==> src/rtl/data_memory_controller_if.sv <==
// Data-memory-stage bundle: pipeline command/response plus the
// word-wide backing-memory request/ack bus.
interface data_memory_controller_if;
  logic [31:0] ALU_OUT_IN;
  logic [2:0]  DATA_CACHE_LOAD_IN;
  logic [1:0]  DATA_CACHE_STORE_IN;
  logic [31:0] DATA_CACHE_STORE_DATA_IN;
  logic        STALL_DATA_MEMORY_STAGE;
  logic [31:0] DATA_OUT;
  logic        MISALIGNED;
  logic        BUS_ERROR;
  logic        MEM_REQ;
  logic        MEM_WE;
  logic [29:0] MEM_ADDR;
  logic [3:0]  MEM_BYTE_EN;
  logic [31:0] MEM_WDATA;
  logic        MEM_ACK;
  logic [31:0] MEM_RDATA;

  modport slave (
    input  ALU_OUT_IN,
    input  DATA_CACHE_LOAD_IN,
    input  DATA_CACHE_STORE_IN,
    input  DATA_CACHE_STORE_DATA_IN,
    output STALL_DATA_MEMORY_STAGE,
    output DATA_OUT,
    output MISALIGNED,
    output BUS_ERROR,
    output MEM_REQ,
    output MEM_WE,
    output MEM_ADDR,
    output MEM_BYTE_EN,
    output MEM_WDATA,
    input  MEM_ACK,
    input  MEM_RDATA
  );

  modport master (
    output ALU_OUT_IN,
    output DATA_CACHE_LOAD_IN,
    output DATA_CACHE_STORE_IN,
    output DATA_CACHE_STORE_DATA_IN,
    input  STALL_DATA_MEMORY_STAGE,
    input  DATA_OUT,
    input  MISALIGNED,
    input  BUS_ERROR,
    input  MEM_REQ,
    input  MEM_WE,
    input  MEM_ADDR,
    input  MEM_BYTE_EN,
    input  MEM_WDATA,
    output MEM_ACK,
    output MEM_RDATA
  );
endinterface

==> src/rtl/data_memory_controller.sv <==
// Data-memory-stage responder: one backing-memory transaction per
// command, store lane steering, load extension, stall generation.
module data_memory_controller #(
  parameter int unsigned TIMEOUT_CYCLES = 255
) (
  input logic CLK,
  input logic RST_N,
  data_memory_controller_if.slave bus
);

  localparam logic HIGH = 1'b1;
  localparam logic LOW  = 1'b0;
  localparam logic [7:0] TO_LAST = 8'(TIMEOUT_CYCLES - 1);

  typedef enum logic [1:0] {
    IDLE,
    WAIT,
    DONE
  } state_t;

  state_t state, state_n;

  logic [2:0]  ld;
  logic [1:0]  st;
  logic [1:0]  off;
  logic        is_st, is_ld;
  logic        half, word, mis, go;
  logic        issue, ack_hit, tmo, mis_evt;
  logic [3:0]  be_n;
  logic [31:0] wd_n;
  logic [31:0] shifted, ext;

  logic        mem_req, mem_we;
  logic [29:0] mem_addr;
  logic [3:0]  mem_be;
  logic [31:0] mem_wdata;
  logic [31:0] dout;
  logic        misaligned, bus_error;
  logic [7:0]  cnt;
  logic [2:0]  ld_op;
  logic [1:0]  ld_off;

  assign ld  = bus.DATA_CACHE_LOAD_IN;
  assign st  = bus.DATA_CACHE_STORE_IN;
  assign off = bus.ALU_OUT_IN[1:0];

  always_comb begin
    is_st = st != 2'd0;
    is_ld = !is_st && ld != 3'd0 && ld <= 3'd5;
    half  = st == 2'd2 ||
            (is_ld && (ld == 3'd2 || ld == 3'd5));
    word  = st == 2'd3 || (is_ld && ld == 3'd3);
    mis   = (half && off[0]) ||
            (word && off != 2'd0);
    go    = (is_st || is_ld) && !mis;
  end

  always_comb begin
    be_n = 4'b0000;
    wd_n = 32'd0;
    unique case (1'b1)
      st == 2'd1: begin
        be_n = 4'b0001 << off;
        wd_n = {4{bus.DATA_CACHE_STORE_DATA_IN[7:0]}};
      end
      st == 2'd2: begin
        be_n = 4'b0011 << off;
        wd_n = {2{bus.DATA_CACHE_STORE_DATA_IN[15:0]}};
      end
      st == 2'd3: begin
        be_n = 4'b1111;
        wd_n = bus.DATA_CACHE_STORE_DATA_IN;
      end
      default: begin
        be_n = 4'b0000;
        wd_n = 32'd0;
      end
    endcase
  end

  always_comb begin
    shifted = bus.MEM_RDATA >> {ld_off, 3'b000};
    ext     = bus.MEM_RDATA;
    unique case (1'b1)
      ld_op == 3'd1: ext = {{24{shifted[7]}}, shifted[7:0]};
      ld_op == 3'd2: ext = {{16{shifted[15]}}, shifted[15:0]};
      ld_op == 3'd4: ext = {24'd0, shifted[7:0]};
      ld_op == 3'd5: ext = {16'd0, shifted[15:0]};
      default:       ext = bus.MEM_RDATA;
    endcase
  end

  always_ff @(posedge CLK or negedge RST_N) begin
    if (!RST_N) state <= IDLE;
    else        state <= state_n;
  end

  always_comb begin
    state_n = state;
    issue   = LOW;
    ack_hit = LOW;
    tmo     = LOW;
    mis_evt = LOW;
    unique case (state)
      IDLE: begin
        mis_evt = (is_st || is_ld) && mis;
        if (go) begin
          issue   = HIGH;
          state_n = WAIT;
        end
      end
      WAIT: begin
        if (bus.MEM_ACK) begin
          ack_hit = HIGH;
          state_n = DONE;
        end else if (cnt == TO_LAST) begin
          tmo     = HIGH;
          state_n = DONE;
        end
      end
      DONE:    state_n = IDLE;
      default: state_n = IDLE;
    endcase
  end

  // Gated by reset so a command held during reset never stalls.
  assign bus.STALL_DATA_MEMORY_STAGE =
    RST_N && ((state == IDLE && go) || state == WAIT);

  always_ff @(posedge CLK or negedge RST_N) begin
    if (!RST_N) begin
      mem_req    <= LOW;
      mem_we     <= LOW;
      mem_addr   <= 30'd0;
      mem_be     <= 4'd0;
      mem_wdata  <= 32'd0;
      dout       <= 32'd0;
      misaligned <= LOW;
      bus_error  <= LOW;
      cnt        <= 8'd0;
      ld_op      <= 3'd0;
      ld_off     <= 2'd0;
    end else begin
      misaligned <= mis_evt;
      bus_error  <= tmo;
      if (issue) begin
        mem_req   <= HIGH;
        mem_we    <= is_st;
        mem_addr  <= bus.ALU_OUT_IN[31:2];
        mem_be    <= be_n;
        mem_wdata <= wd_n;
        cnt       <= 8'd0;
        ld_op     <= is_ld ? ld : 3'd0;
        ld_off    <= off;
      end else if (state == WAIT) begin
        cnt <= cnt + 8'd1;
        if (ack_hit || tmo) mem_req <= LOW;
        if (ack_hit && ld_op != 3'd0) dout <= ext;
      end
    end
  end

  assign bus.MEM_REQ     = mem_req;
  assign bus.MEM_WE      = mem_we;
  assign bus.MEM_ADDR    = mem_addr;
  assign bus.MEM_BYTE_EN = mem_be;
  assign bus.MEM_WDATA   = mem_wdata;
  assign bus.DATA_OUT    = dout;
  assign bus.MISALIGNED  = misaligned;
  assign bus.BUS_ERROR   = bus_error;

endmodule

==> src/flat_wrapper.sv <==
// flat-port wrapper written by rule: the top's interface ports become plain ports
module data_memory_controller_flat 
#(
  parameter int unsigned TIMEOUT_CYCLES = 255
)
  (CLK, RST_N, bus_ALU_OUT_IN, bus_DATA_CACHE_LOAD_IN, bus_DATA_CACHE_STORE_IN, bus_DATA_CACHE_STORE_DATA_IN, bus_STALL_DATA_MEMORY_STAGE, bus_DATA_OUT, bus_MISALIGNED, bus_BUS_ERROR, bus_MEM_REQ, bus_MEM_WE, bus_MEM_ADDR, bus_MEM_BYTE_EN, bus_MEM_WDATA, bus_MEM_ACK, bus_MEM_RDATA);
  data_memory_controller_if bus_i ();
  input logic CLK;
  input logic RST_N;
  input wire logic [$bits(bus_i.ALU_OUT_IN)-1:0] bus_ALU_OUT_IN;
  input wire logic [$bits(bus_i.DATA_CACHE_LOAD_IN)-1:0] bus_DATA_CACHE_LOAD_IN;
  input wire logic [$bits(bus_i.DATA_CACHE_STORE_IN)-1:0] bus_DATA_CACHE_STORE_IN;
  input wire logic [$bits(bus_i.DATA_CACHE_STORE_DATA_IN)-1:0] bus_DATA_CACHE_STORE_DATA_IN;
  output wire logic [$bits(bus_i.STALL_DATA_MEMORY_STAGE)-1:0] bus_STALL_DATA_MEMORY_STAGE;
  output wire logic [$bits(bus_i.DATA_OUT)-1:0] bus_DATA_OUT;
  output wire logic [$bits(bus_i.MISALIGNED)-1:0] bus_MISALIGNED;
  output wire logic [$bits(bus_i.BUS_ERROR)-1:0] bus_BUS_ERROR;
  output wire logic [$bits(bus_i.MEM_REQ)-1:0] bus_MEM_REQ;
  output wire logic [$bits(bus_i.MEM_WE)-1:0] bus_MEM_WE;
  output wire logic [$bits(bus_i.MEM_ADDR)-1:0] bus_MEM_ADDR;
  output wire logic [$bits(bus_i.MEM_BYTE_EN)-1:0] bus_MEM_BYTE_EN;
  output wire logic [$bits(bus_i.MEM_WDATA)-1:0] bus_MEM_WDATA;
  input wire logic [$bits(bus_i.MEM_ACK)-1:0] bus_MEM_ACK;
  input wire logic [$bits(bus_i.MEM_RDATA)-1:0] bus_MEM_RDATA;
  assign bus_i.ALU_OUT_IN = bus_ALU_OUT_IN;
  assign bus_i.DATA_CACHE_LOAD_IN = bus_DATA_CACHE_LOAD_IN;
  assign bus_i.DATA_CACHE_STORE_IN = bus_DATA_CACHE_STORE_IN;
  assign bus_i.DATA_CACHE_STORE_DATA_IN = bus_DATA_CACHE_STORE_DATA_IN;
  assign bus_STALL_DATA_MEMORY_STAGE = bus_i.STALL_DATA_MEMORY_STAGE;
  assign bus_DATA_OUT = bus_i.DATA_OUT;
  assign bus_MISALIGNED = bus_i.MISALIGNED;
  assign bus_BUS_ERROR = bus_i.BUS_ERROR;
  assign bus_MEM_REQ = bus_i.MEM_REQ;
  assign bus_MEM_WE = bus_i.MEM_WE;
  assign bus_MEM_ADDR = bus_i.MEM_ADDR;
  assign bus_MEM_BYTE_EN = bus_i.MEM_BYTE_EN;
  assign bus_MEM_WDATA = bus_i.MEM_WDATA;
  assign bus_i.MEM_ACK = bus_MEM_ACK;
  assign bus_i.MEM_RDATA = bus_MEM_RDATA;
  data_memory_controller #(.TIMEOUT_CYCLES(TIMEOUT_CYCLES)) u_core (.CLK(CLK), .RST_N(RST_N), .bus(bus_i));
endmodule
==> config.mk <==
export PLATFORM = asap7
export DESIGN_NAME = data_memory_controller_flat
export DESIGN_NICKNAME = d
export VERILOG_FILES = /design/src/rtl/data_memory_controller_if.sv /design/src/rtl/data_memory_controller.sv /design/src/flat_wrapper.sv
export SDC_FILE = /design/constraint.sdc
export NUM_CORES = 1
export LEC_CHECK = 0
export BUFFER_PORTS_ARGS = -buffer_cell BUFx4_ASAP7_75t_R
export CELL_PAD_IN_SITES_DETAIL_PLACEMENT = 0
export CELL_PAD_IN_SITES_GLOBAL_PLACEMENT = 1
export CORE_ASPECT_RATIO = 1.1
export CORE_MARGIN = 1.5
export CORE_UTILIZATION = 42
export CORNER = BC
export DETAILED_ROUTE_END_ITERATION = 10
export PLACE_DENSITY_LB_ADDON = 0.1
export SLEW_MARGIN = 20
export SYNTH_ARGS = -nofsm -noshare
export SYNTH_HDL_FRONTEND = slang
export SYNTH_SLANG_ARGS = --single-unit
==> constraint.sdc <==
# times in ps, capacitances in fF
create_clock -name CLK -period 240 [get_ports CLK]
set_clock_uncertainty 10 [all_clocks]
set_input_delay 0 -clock CLK [delete_from_list [all_inputs] [get_ports CLK]]
set_output_delay 0 -clock CLK [all_outputs]
set_load 2 [all_outputs]
Word level (Yosys, flattened, before mapping)
Cells that the tools add are included.

Reduce and logical (&&, ||, !) cells: 30. Multiply operators: 0. Div/mod/pow operators: 0. Add/sub/neg operators: 1. Equal/unequal tests: 14. Shift-type cells: 3. Bitwise operators: 1. Mux-type cells: 21. Order comparisons: 1.

Operators by type and width (number): 32-bit case mux with 4 select lines (1); 32-bit case mux with 3 select lines (1); 32-bit by 5-bit right shift with 16-bit output (1); 8-bit 2-to-1 mux (2); 4-bit case mux with 3 select lines (1); 1-bit logical AND (11); 1-bit 2-to-1 mux (11); 3-bit by 2-bit equality test with 1-bit output (second input constant) (3); 3-bit equality test (second input constant) (3); 8-bit by 1-bit adder with 8-bit output (second input constant) (1); 8-bit equality test (second input constant) (1); 2-bit nonzero test (4); 1-bit logical OR (7); 2-bit 2-to-1 mux (3); 3-bit nonzero test (2); 2-bit by 1-bit equality test with 1-bit output (second input constant) (2); 2-bit equality test (second input constant) (2); 2-bit case mux with 2 select lines (1); 2-bit AND reduction (2); 1-bit by 2-bit left shift with 4-bit output (first input constant) (1); 2-bit by 2-bit left shift with 4-bit output (first input constant) (1); 3-bit by 1-bit equality test with 1-bit output (second input constant) (1); 3-bit <= comparator (second input constant) (1); 3-bit 2-to-1 mux (1); other kinds (6) (7).

Output and inout port bits: 103. Memory bits (read-only): 0. Flip-flop bits (word level): 117. Bits in latches: 0. Memories kept: 0. Input port bits: 104. Word-level logic and storage cells: 83. RAM bits: 0.

Depth between registers and ports, before layout
Gate-level depths: netlist (run 1).

Depth after elaboration: 14. Gate-level depth with buffers: 8. Gate-level depth less buffers: 5.

Worst setup path after synthesis (run 1)
Ideal clock, no wire load.

Kind: reg2reg. From: register u_core.ld_op[0]. To: register u_core.dout[21], in the netlist u_core.bus.DATA_OUT[21]. Arrival: 187.1 ps. Path buffers: 2. Stages on the path, launching flop included: 7. Setup time: 14.8 ps. Required time: 215.2 ps. Period minus slack after synthesis: 211.9 ps. Setup slack: 28.1 ps. Cells stage by stage: DFFASRHQNx1 NAND2x1 OA211x2 BUFx2 AND2x2 BUFx2 AO222x2.

Longest elaborated chain between the ends: 3. Elaborated cells on any way between the ends: 8. Classes of those cells: eq/ne: 4; mux: 1; reduce/logical: 3.

RTL lines: from (decl) (RTL line data_memory_controller.sv:40) `logic [2:0] ld_op;`; from (signal assigned) (RTL line data_memory_controller.sv:153) `ld_op <= is_ld ? ld : 3'd0;`; parallel branches: the longest is 3 deep, another holds 32-bit case mux with 4 select lines; to (signal assigned) (RTL line data_memory_controller.sv:158) `if (ack_hit && ld_op != 3'd0) dout <= ext;`; to (decl) (RTL line data_memory_controller.sv:37) `logic [31:0] dout;`.

Several ways; the timed one is not identified. A chain may end at the register's enable or synchronous reset.

Worst setup path in the final report (run 1)
From: input port bus_ALU_OUT_IN[0]. To: output port bus_STALL_DATA_MEMORY_STAGE.

Longest elaborated chain between the ends: 8. Elaborated cells on any way between the ends: 9. Classes of those cells: reduce/logical: 9.

RTL lines: from (decl) (RTL line flat_wrapper.sv:10) `input wire logic [$bits(bus_i.ALU_OUT_IN)-1:0] bus_ALU_OUT_IN;`; 2-bit nonzero test (RTL line data_memory_controller.sv:54) `(word && off != 2'd0);`; 1-bit logical AND (RTL line data_memory_controller.sv:54); 1-bit logical OR * (RTL line data_memory_controller.sv:53) `mis = (half && off[0]) ||`; 1-bit zero test * (RTL line data_memory_controller.sv:55) `go = (is_st || is_ld) && !mis;`; 1-bit logical AND * (RTL line data_memory_controller.sv:55); 1-bit logical AND * (RTL line data_memory_controller.sv:128) `RST_N && ((state == IDLE && go) || state == WAIT);`; 1-bit logical OR * (RTL line data_memory_controller.sv:128); 1-bit logical AND * (RTL line data_memory_controller.sv:128); to (decl) (RTL line flat_wrapper.sv:14) `output wire logic [$bits(bus_i.STALL_DATA_MEMORY_STAGE)-1:0] bus_STALL_DATA_MEMORY_STAGE;`.

Every way passes the cells marked *; elsewhere a longest branch is shown, timed or not.

==> metrics.yaml, run 1 <==
final_layout:
  multi_input_area_um2: 45.2
  areaGrowthSynthToFinish_pct: 60.8
  utilization_pct: 69.1
  drive_above_1_share_pct: 52.0
  final_nets: 1545
  fillers: 1294
  regArea_um2: 44.4
  diodes: 0
hold_path:
  min_path_type: "input pin to asynchronous set/reset pin"
detailed_routing:
  firstDrtPassIters: 4
  drt-total-wl_um: 3240
  antenna_left: 0
  dr_wl_m3_um: 1680
  via_per_inst: 6.58
  wl_per_cell_um: 2.06
  wl_m4_um: 368
  routed.top_layer: "M5"
  drtIter0Drc: 199
  drc: 0
  m2_length_um: 1040
  dr_total_vias: 10335
synth:
  yosys.area.top_type_share_pct: 44.0
  post-synth-top-count-cell: "INVx1"
  synth_compound_area_share_pct: 26.1
  yosys.area_share.xor_xnor_pct: 0.477
  syn_area_per_cell_um2: 0.136
  yosys_most_used_dff: "DFFASRHQNx1"
  synth_commonest_cells: "139 x INVx1, 117 x DFFASRHQNx1, 75 x AO21x1"
  yosys_warnings: 1
  ys_ff_latch: 117
  synth_cell_types: 36
  synth_comb_area_leader: "compound AO/OA/AOI/OAI gates"
  synth-async-reset-ratio_pct: 100
  synth-simple-area-share_pct: 18.1
  synthAdderAreaFrac_pct: 0
  synthesis.area_um2: 101
  ys_seq_area_share_pct: 44.0
  synth_top_area_cell: "DFFASRHQNx1"
  synth.top_cells.by_area: "DFFASRHQNx1 44%, AO21x1 6.5%, AND4x1 6.4%, INVx1 6.0%, AOI21x1 5.4%"
  syn_inst: 742
placed_design:
  gp_congestion: 0.556
  hpwlAfterDp_um: 2040
  port_buffers: 206
timing:
  period_minus_slack_ps: 239
  drv_slew: 0
  worst-slew-pin-transition_ps: 172
  finalHoldViolCount: 0
  fin_crit_sh_pct: 99.4
  setup_violations: 0
  fmax_mhz: 4190
  final.setup.tns_ps: 0
  slew-limit-headroom_pct: 46.3
setup_path:
  crit_buf_inv: 8
  crit_fanout: 74
  cp-startpoint: "bus_ALU_OUT_IN[0]"
  cpMostUsedCell: "BUFx2"
  crit_type: "input pin to output port"
  endpoint_kind: "output port"
  cp_cell_sequence: "BUFx2 -> BUFx2 -> BUFx2 -> BUFx4 -> BUFx2 -> INVx1 -> OR4x2 -> BUFx6f -> AND3x1 -> OA21x2 -> BUFx4"
  crit_required_ps: 230
  critical_path.top_delay_family: "buffers and inverters"
  worst_path_max_delay_cell: "OR4x2"
  start_kind: "input pin"
  slowest_delay_ps: 38
  cp.arrival_ps: 229
  r2r_start: "u_core.state[0]"
run_status:
  status: "finished clean"
clock_network:
  numCtsBuffers: 17
  numClockSinks: 117
  root_buffer: "BUFx4"
  clk_pin_slew_ps: 11
  cts_max_level: 4
  cts_tree: "done"
  clkLatencyLatePin_ps: 63
  max-clock-path-buffers: 2
die:
  start_util_pct: 43.0
  die_h_um: 19.3
  die_area_um2: 342
  fp.coreArea_um2: 235
  ioPinCount: 207
  die_w_um: 17.8
  num_rows: 59
global_route:
  grt_use_total_pct: 10.5
  grt_pass1_wl_um: 4660
  first_global_vias: 8881
  grt_max_degree: 75
  overflow: 0
power:
  powerDensity_mw_per_mm2: 31300
  irDropWorstVdd_mv: 10.3
  power.leakage_uw: 0.0863
  power_uw: 5080
run:
  max_cap_viol_count: 0
-- layout by cell type, fill, tap and decap left out, types with 14 or more instances in the layout --
| cell | synthesis | routed |
|---|---|---|
| AOI22x1 | 18 | 18 |
| AND4x1 | 63 | 63 |
| BUFx3 | 11 | 19 |
| AOI21x1 | 47 | 47 |
| BUFx2 | 44 | 391 |
| NAND2x1 | 27 | 27 |
| AND2x2 | 35 | 35 |
| AO22x1 | 24 | 24 |
| OR3x1 | 18 | 18 |
| OA211x2 | 26 | 26 |
| AO222x2 | 16 | 16 |
| AO21x1 | 75 | 75 |
| BUFx4 | 0 | 208 |
| TIEHIx1 | 1 | 117 |
| BUFx10 | 0 | 16 |
| AND3x1 | 15 | 14 |
| DFFASRHQNx1 | 117 | 117 |
| INVx1 | 139 | 139 |
-- layout make-up --
class / count / share of cell area [%]
repair buffers: 626 / 32.5
well taps: 118 / 2.12
inverters: 140 / 3.80
multi-input cells: 422 / 27.9
flip-flops and latches: 117 / 27.3
tie cells: 117 / 3.16
clock inverters: 13 / 0.998
clock buffers: 18 / 2.18
-- what timing repair did --
| action | 4_1_cts | 5_1_grt |
|---|---|---|
| gates resized for setup | 5 | 0 |
| endpoints found under the hold margin | 190 | 71 |
| setup buffers | 2 | 4 |
| gates cloned | 1 | 0 |
| hold buffers | 236 | 155 |
| setup endpoints to repair | 1 | 5 |
| pin swaps | 0 | 1 |
-- metrics by stage --
stage	instance area, µm²	hold slack [ps]	setup WS (ps)	instances
global route	162	-0.383	-0.750	1571
global placement	128	11.0	18.1	1142
detailed placement	128	10.7	16.5	1142
finish	162	1.10	1.40	1571
floorplan	106	-26.9	28.1	858
CTS	150	-38.6	3.60	1412
-- state kept, by name, indices dropped and copies added (netlist names) --
name and flops:
u_core.bus.DATA_OUT 32, u_core.ld_op 3, u_core.bus.MEM_REQ 1, u_core.bus.MEM_WDATA 32
u_core.ld_off 2, u_core.cnt 8, u_core.bus.BUS_ERROR 1, u_core.bus.MISALIGNED 1
u_core.bus.MEM_BYTE_EN 4, u_core.state 2, u_core.bus.MEM_ADDR 30, u_core.bus.MEM_WE 1
-- worst paths after layout --
kind	slack (ps)	cells past startpoint	end
min in group CLK	2	7	u_core.bus.MEM_ADDR[5]
max in group asynchronous	170	5	u_core.bus.MEM_WDATA[23]
worst min-delay path	1	6	u_core.cnt[5]
worst max register to register	3	9	u_core.bus.DATA_OUT[10]
worst min register to register	29	1	u_core.bus.MEM_REQ
worst max-delay path	1	11	bus_STALL_DATA_MEMORY_STAGE
-- cell families (layout without fill, tap and decap cells) --
kind of cell           after synthesis  after routing
AO/OA/AOI/OAI                      229            229
buffers and inverters              202            797
AND/OR/NAND/NOR                    190            190
flip-flops                         117            117
XOR/XNOR                             3              3
other                                1            117
-- power by group --
| part | internal (µW) | switching, µW |
|---|---|---|
| logic | 1570 | 1320 |
| clock network | 448 | 364 |
| registers | 1190 | 184 |
| total | 3220 | 1860 |
-- metal layers --
layer | track usage (%) | vias to the layer above
M4 | 4.66 | 145
M5 | 3.10 | 0
M7 | 0 | -
M3 | 21.9 | 784
M6 | 0 | 0
M2 | 21.7 | 5534
M1 | - | 3872
-- worst register-to-register path, delay by kind of cell, from the launching register on --
kind / cells / stage delay, ps
buffers and inverters: 5 / 80
flip-flops: 1 / 47
AO/OA/AOI/OAI: 3 / 66
AND/OR/NAND/NOR: 1 / 19
Note: power is estimated with default switching activity, not from simulation.
==> run 2, diff against run 1 <==
--- a/config.mk
+++ b/config.mk
@@ -12,6 +12,7 @@
 export CORE_MARGIN = 1.5
 export CORE_UTILIZATION = 42
 export CORNER = BC
+export CTS_CLUSTER_SIZE = 28
 export DETAILED_ROUTE_END_ITERATION = 10
 export PLACE_DENSITY_LB_ADDON = 0.1
 export SLEW_MARGIN = 20
==> constraint.sdc (replaced) <==
# times in ps, capacitances in fF
create_clock -name CLK -period 240 [get_ports CLK]
set_clock_uncertainty 10 [all_clocks]
set_input_delay 0 -clock CLK [delete_from_list [all_inputs] [get_ports CLK]]
set_output_delay 0 -clock CLK [all_outputs]
set_load 1 [all_outputs]
==> metrics.yaml, run 2 (synthesis gave the netlist of run 1 again) <==
run_status:
  status: "finished clean"
detailed_routing:
  wl_m4_um: 312  # -15%
  dr_wl_m3_um: 1660  # -1.2%
  drt-total-wl_um: 3140  # -3.1%
  drtIter0Drc: 173  # -13%
  m2_length_um: 1050  # +0.48%
  firstDrtPassIters: 3  # -1
  via_per_inst: 6.48  # -1.5%
  antenna_left: 0  # unchanged
  drc: 0  # unchanged
  wl_per_cell_um: 2.02  # -2.3%
  dr_total_vias: 10092  # -2.4%
timing:
  setup_violations: 0  # unchanged
  final.setup.tns_ps: 0  # unchanged
  slew-limit-headroom_pct: 49.7  # +3.3 points
  finalHoldViolCount: 0  # unchanged
  drv_slew: 0  # unchanged
  fmax_mhz: 4360  # +4.0%
  rsz0062_at_grt: "false"
  fin_crit_sh_pct: 95.6  # -3.8 points
  worst-slew-pin-transition_ps: 161  # -10.7 ps
  period_minus_slack_ps: 229  # -9.21 ps
power:
  powerDensity_mw_per_mm2: 30700  # -2.1%
  power.leakage_uw: 0.0851  # -1.3%
  irDropWorstVdd_mv: 9.29  # -9.5%
die:
  die_area_um2: 342  # unchanged
  num_rows: 59  # unchanged
  die_h_um: 19.3  # unchanged
  die_w_um: 17.8  # unchanged
  ioPinCount: 207  # unchanged
  start_util_pct: 43.0  # unchanged
  fp.coreArea_um2: 235  # unchanged
global_route:
  grt_use_total_pct: 10.3  # -0.24 points
  grt_pass1_wl_um: 4550  # -2.3%
  overflow: 0  # unchanged
  grt_max_degree: 63  # -16%
  first_global_vias: 8657  # -2.5%
final_layout:
  areaGrowthSynthToFinish_pct: 59.4
  final_cells: 1558  # -0.83%
  drive_above_1_share_pct: 51.6  # -0.43 points
  layout_common_cells: "379 x BUFx2, 207 x BUFx4, 139 x INVx1, 117 x DFFASRHQNx1, 117 x TIEHIx1"
  final_nets: 1532  # -0.84%
  diodes: 0  # unchanged
  mostFrequentLayoutCell: "BUFx2"
setup_path:
  crit_required_ps: 286  # +56 ps
  crit_type: "register to register"
  endpoint_kind: "register"
  start_kind: "register"
  crit_fanout: 16  # -78%
  cp.arrival_ps: 275  # +47 ps
clock_network:
  clk_pin_slew_ps: 11  # about the same
  clkLatencyLatePin_ps: 61  # -2 ps
  root_buffer: "BUFx4"
  numClockSinks: 117  # unchanged
  cts_max_level: 4  # unchanged
  cts_tree: "done"
  numCtsBuffers: 17  # unchanged
  max-clock-path-buffers: 2  # unchanged
placed_design:
  hpwlAfterDp_um: 2050  # +0.30%
  dp.cells: 1146  # +0.35%
  port_buffers: 206  # unchanged
  gp_congestion: 0.548  # -1.5%
run:
  max_cap_viol_count: 0  # unchanged
hold_path:
  min_path_type: "input pin to register"
==> run 2: changes by cell type in the layout (fill, tap and decap cells not counted), sizes merged <==
cell / delta
BUF: -13
==> run 2: critical path: stages, from the launching register on <==
cell and delay, ps:
DFFASRHQNx1 62, AND2x2 26, AO21x1 15, AO22x1 20, AO22x2 34, AO222x2 37, BUFx2 14
==> run 2: power breakdown <==
part | internal [µW] | switching (µW) | total, µW
sequential | 1190 | 187 | 1380
clock | 447 | 363 | 810
combinational | 1550 | 1190 | 2740
total | 3200 | 1740 | 4930
==> run 2: metrics by stage <==
step / worst slack [ps] / utilization, % / power (µW) / area (µm²) / hold WS, ps
after floorplan: 28.1 / - / 2910 / 106 / -26.9
after global placement: 19.6 / 54.4 / 3710 / 128 / -1.18
after detailed placement: 17.5 / 54.4 / 3720 / 128 / -1.49
after CTS: 3.89 / 64.0 / 4830 / 150 / -39.0
after global routing: 3.77 / 68.5 / 5100 / 161 / 0.113
final: 10.6 / 68.5 / 4930 / 161 / 2.12
==> run 2: per-layer routing <==
layer  vias up  part of all wire, %  global-route usage (%)
M2        5455                   33                    20.7
M6           0                    0                       0
M7           -                    0                       0
M3         663                   53                    22.1
M1        3846                    -                       -
M4         128                  9.9                    4.57
M5           0                  3.8                    2.61
==> run 2: area by class of cell <==
class,instances,area [µm²]
clock buffers,18,3.54
clock inverters,13,1.62
fillers,1317,74.0
inverters,140,6.17
multi-input cells,422,45.2
flip-flops and latches,117,44.4
well taps,118,3.44
tie cells,117,5.12
repair buffers,613,51.3
==> run 2: worst paths after layout <==
path / startpoint / endpoint / slack [ps] / cells after the start
setup / recovery: u_core.ld_off[0] / u_core.bus.DATA_OUT[29] / 11 / 6
hold / removal: bus_DATA_CACHE_LOAD_IN[1] / u_core.ld_op[2] / 2 / 6
setup reg to reg: u_core.ld_off[0] / u_core.bus.DATA_OUT[29] / 11 / 6
hold reg to reg: u_core.bus.MEM_REQ / u_core.bus.MEM_REQ / 28 / 1
max in group asynchronous: RST_N / u_core.bus.MEM_ADDR[29] / 153 / 7
min in group asynchronous: RST_N / u_core.bus.DATA_OUT[0] / 5 / 7
==> run 2: repair_timing <==
item | 4_1_cts | 5_1_grt
setup buffers | 1 | 1
endpoints found under the hold margin | 227 | 72
gates resized for setup | 2 | 0
setup endpoints to repair | 1 | 1
hold buffers | 236 | 143
pin swaps | 1 | 0
==> run 3, diff against run 2 <==
--- a/config.mk
+++ b/config.mk
@@ -14,6 +14,7 @@
 export CORNER = BC
 export CTS_CLUSTER_SIZE = 28
 export DETAILED_ROUTE_END_ITERATION = 10
+export MAX_ROUTING_LAYER = M5
 export PLACE_DENSITY_LB_ADDON = 0.1
 export SLEW_MARGIN = 20
 export SYNTH_ARGS = -nofsm -noshare
==> constraint.sdc (replaced) <==
# times in ps, capacitances in fF
create_clock -name CLK -period 259 [get_ports CLK]
set_clock_uncertainty 10 [all_clocks]
set_input_delay 0 -clock CLK [delete_from_list [all_inputs] [get_ports CLK]]
set_output_delay 0 -clock CLK [all_outputs]
set_load 1 [all_outputs]
==> metrics.yaml, run 3 (synthesis gave the netlist of run 1 again) <==
global_route:
  overflow: 0  # unchanged
  grt_pass1_wl_um: 4620  # +1.6%
  grt_use_total_pct: 13.6  # +3.4 points
  grt_max_degree: 57  # -9.5%
  first_global_vias: 8796  # +1.6%
detailed_routing:
  dr_total_vias: 9933  # -1.6%
  drt-total-wl_um: 3160  # +0.67%
  firstDrtPassIters: 4  # +1
  drtIter0Drc: 230  # +33%
  via_per_inst: 6.38  # -1.5%
  drc: 0  # unchanged
  wl_per_cell_um: 2.03  # +0.73%
  antenna_left: 0  # unchanged
setup_path:
  cp_cell_sequence: "AND3x2 -> BUFx6f -> AND3x1 -> OA21x2 -> BUFx4"
  crit_required_ps: 249  # -37 ps
  start_kind: "register"
  r2r_start: "u_core.ld_off[0]"
  crit_type: "register to output port"
  r2r_end: "u_core.bus.DATA_OUT[0]"
  crit_fanout: 37  # +21
  cp.arrival_ps: 238  # -37 ps
  worst_path_max_delay_cell: "DFFASRHQNx1"
  endpoint: "bus_STALL_DATA_MEMORY_STAGE"
  reg2reg_depth: 8  # +2
  slowest_delay_ps: 51  # -11 ps
  endpoint_kind: "output port"
  cp-startpoint: "u_core.state[1]"
  r2r_setup_slack_ps: 11  # about the same
timing:
  drv_slew: 0  # unchanged
  rsz0062_at_grt: "false"
  slew-limit-headroom_pct: 35.7  # -14 points
  final.setup.tns_ps: 0  # unchanged
  period_minus_slack_ps: 248
  fin_crit_sh_pct: 95.8
  fmax_mhz: 4030
  worst-slew-pin-transition_ps: 206  # +44.7 ps
  setup_violations: 0  # unchanged
  finalHoldViolCount: 0  # unchanged
clock_network:
  numCtsBuffers: 17  # unchanged
  clk_pin_slew_ps: 14  # +3 ps
  cts_tree: "done"
  max-clock-path-buffers: 2  # unchanged
  numClockSinks: 117  # unchanged
  cts_setup_buffers: 0  # -1
  root_buffer: "BUFx4"
  clkLatencyLatePin_ps: 62  # about the same
  cts_max_level: 4  # unchanged
final_layout:
  drive_above_1_share_pct: 51.6  # about the same
  multi_input_area_um2: 45.1  # -0.23%
  final_nets: 1530  # -0.13%
  regArea_um2: 44.4  # unchanged
  diodes: 0  # unchanged
  areaGrowthSynthToFinish_pct: 59.4  # unchanged
  layout_common_cells: "385 x BUFx2, 207 x BUFx4, 139 x INVx1, 117 x DFFASRHQNx1, 117 x TIEHIx1"
  fillers: 1246  # -5.4%
  mostFrequentLayoutCell: "BUFx2"
die:
  ioPinCount: 207  # unchanged
  die_h_um: 19.3  # unchanged
  fp.coreArea_um2: 235  # unchanged
  num_rows: 59  # unchanged
  die_w_um: 17.8  # unchanged
  die_area_um2: 342  # unchanged
  start_util_pct: 43.0  # unchanged
power:
  irDropWorstVdd_mv: 8.75  # -5.8%
  power.leakage_uw: 0.0852  # about the same
  powerDensity_mw_per_mm2: 28700  # -6.3%
  power_uw: 4620  # -6.3%
run_status:
  status: "finished clean"
placed_design:
  hpwlAfterDp_um: 2060  # +0.62%
  port_buffers: 206  # unchanged
  gp_congestion: 0.612  # +12%
run:
  max_cap_viol_count: 0  # unchanged
hold_path:
  min_path_type: "input pin to register"
==> run 3: repair_timing <==
action | CTS | global route
gates resized for setup | 3 | 1
endpoints found under the hold margin | 227 | 70
endpoints found under the setup margin | 1 | 1
pin swaps | 0 | 0
hold buffers | 238 | 146
==> run 3: power breakdown <==
part	leakage, µW	switching, µW	internal, µW	total, µW
Combinational	0.0673	1090	1450	2540
Clock	0.00450	334	444	778
Sequential	0.0134	193	1110	1300
Total	0.0852	1620	3000	4620
==> run 3: layer usage <==
metal	share of wire (%)	GRT usage, %	up-vias	wire length [µm]
M1	-	-	3843	-
M2	34	22.0	5333	1060
M3	53	22.1	631	1690
M4	8.9	3.71	126	282
M5	4.1	3.11	0	131
M6	0	-	0	0
M7	0	-	-	0
==> run 3: worst min path at each step <==
stage	from	endpoint	slack, ps	depth (start not counted)
global placement	bus_MEM_ACK	u_core.state[0]	15	3
finish	bus_DATA_CACHE_STORE_DATA_IN[6]	u_core.bus.MEM_WDATA[22]	1	6
CTS	bus_DATA_CACHE_STORE_DATA_IN[5]	u_core.bus.MEM_WDATA[5]	-39	3
detailed placement	RST_N	u_core.bus.DATA_OUT[8]	13	1
floorplan	RST_N	u_core.bus.BUS_ERROR	-27	0
global route	bus_DATA_CACHE_STORE_DATA_IN[7]	u_core.bus.MEM_WDATA[23]	0.008	6
==> run 3: cell type report <==
type | count | area share (%)
clock buffer | 20 | 2.39
clock inverter | 12 | 0.961
sequential | 117 | 27.6
inverter | 140 | 3.84
tie | 117 | 3.18
multi-input combinational | 422 | 28.1
tap | 118 | 2.14
timing repair buffer | 611 | 31.8
==> run 3: critical path: cells and delay by family, from the launching register on <==
family	cells	cell delay, ps
buffers and inverters	2	43
flip-flops	1	51
AND/OR/NAND/NOR	2	61
AO/OA/AOI/OAI	1	19
==> run 3: stage by stage <==
stage | instance area (µm²) | setup slack (ps) | hold slack [ps] | cells | utilization [%]
2_1_floorplan | 106 | 47.1 | -26.9 | 858 | -
3_5_place_dp | 127 | 34.9 | 13.3 | 1141 | 54.2
5_1_grt | 161 | 2.61 | 0.00779 | 1557 | 68.5
3_3_place_gp | 127 | 37.6 | 15.1 | 1141 | 54.2
4_1_cts | 150 | 3.98 | -38.7 | 1411 | 63.9
6_report | 161 | 10.8 | 1.15 | 1557 | 68.5
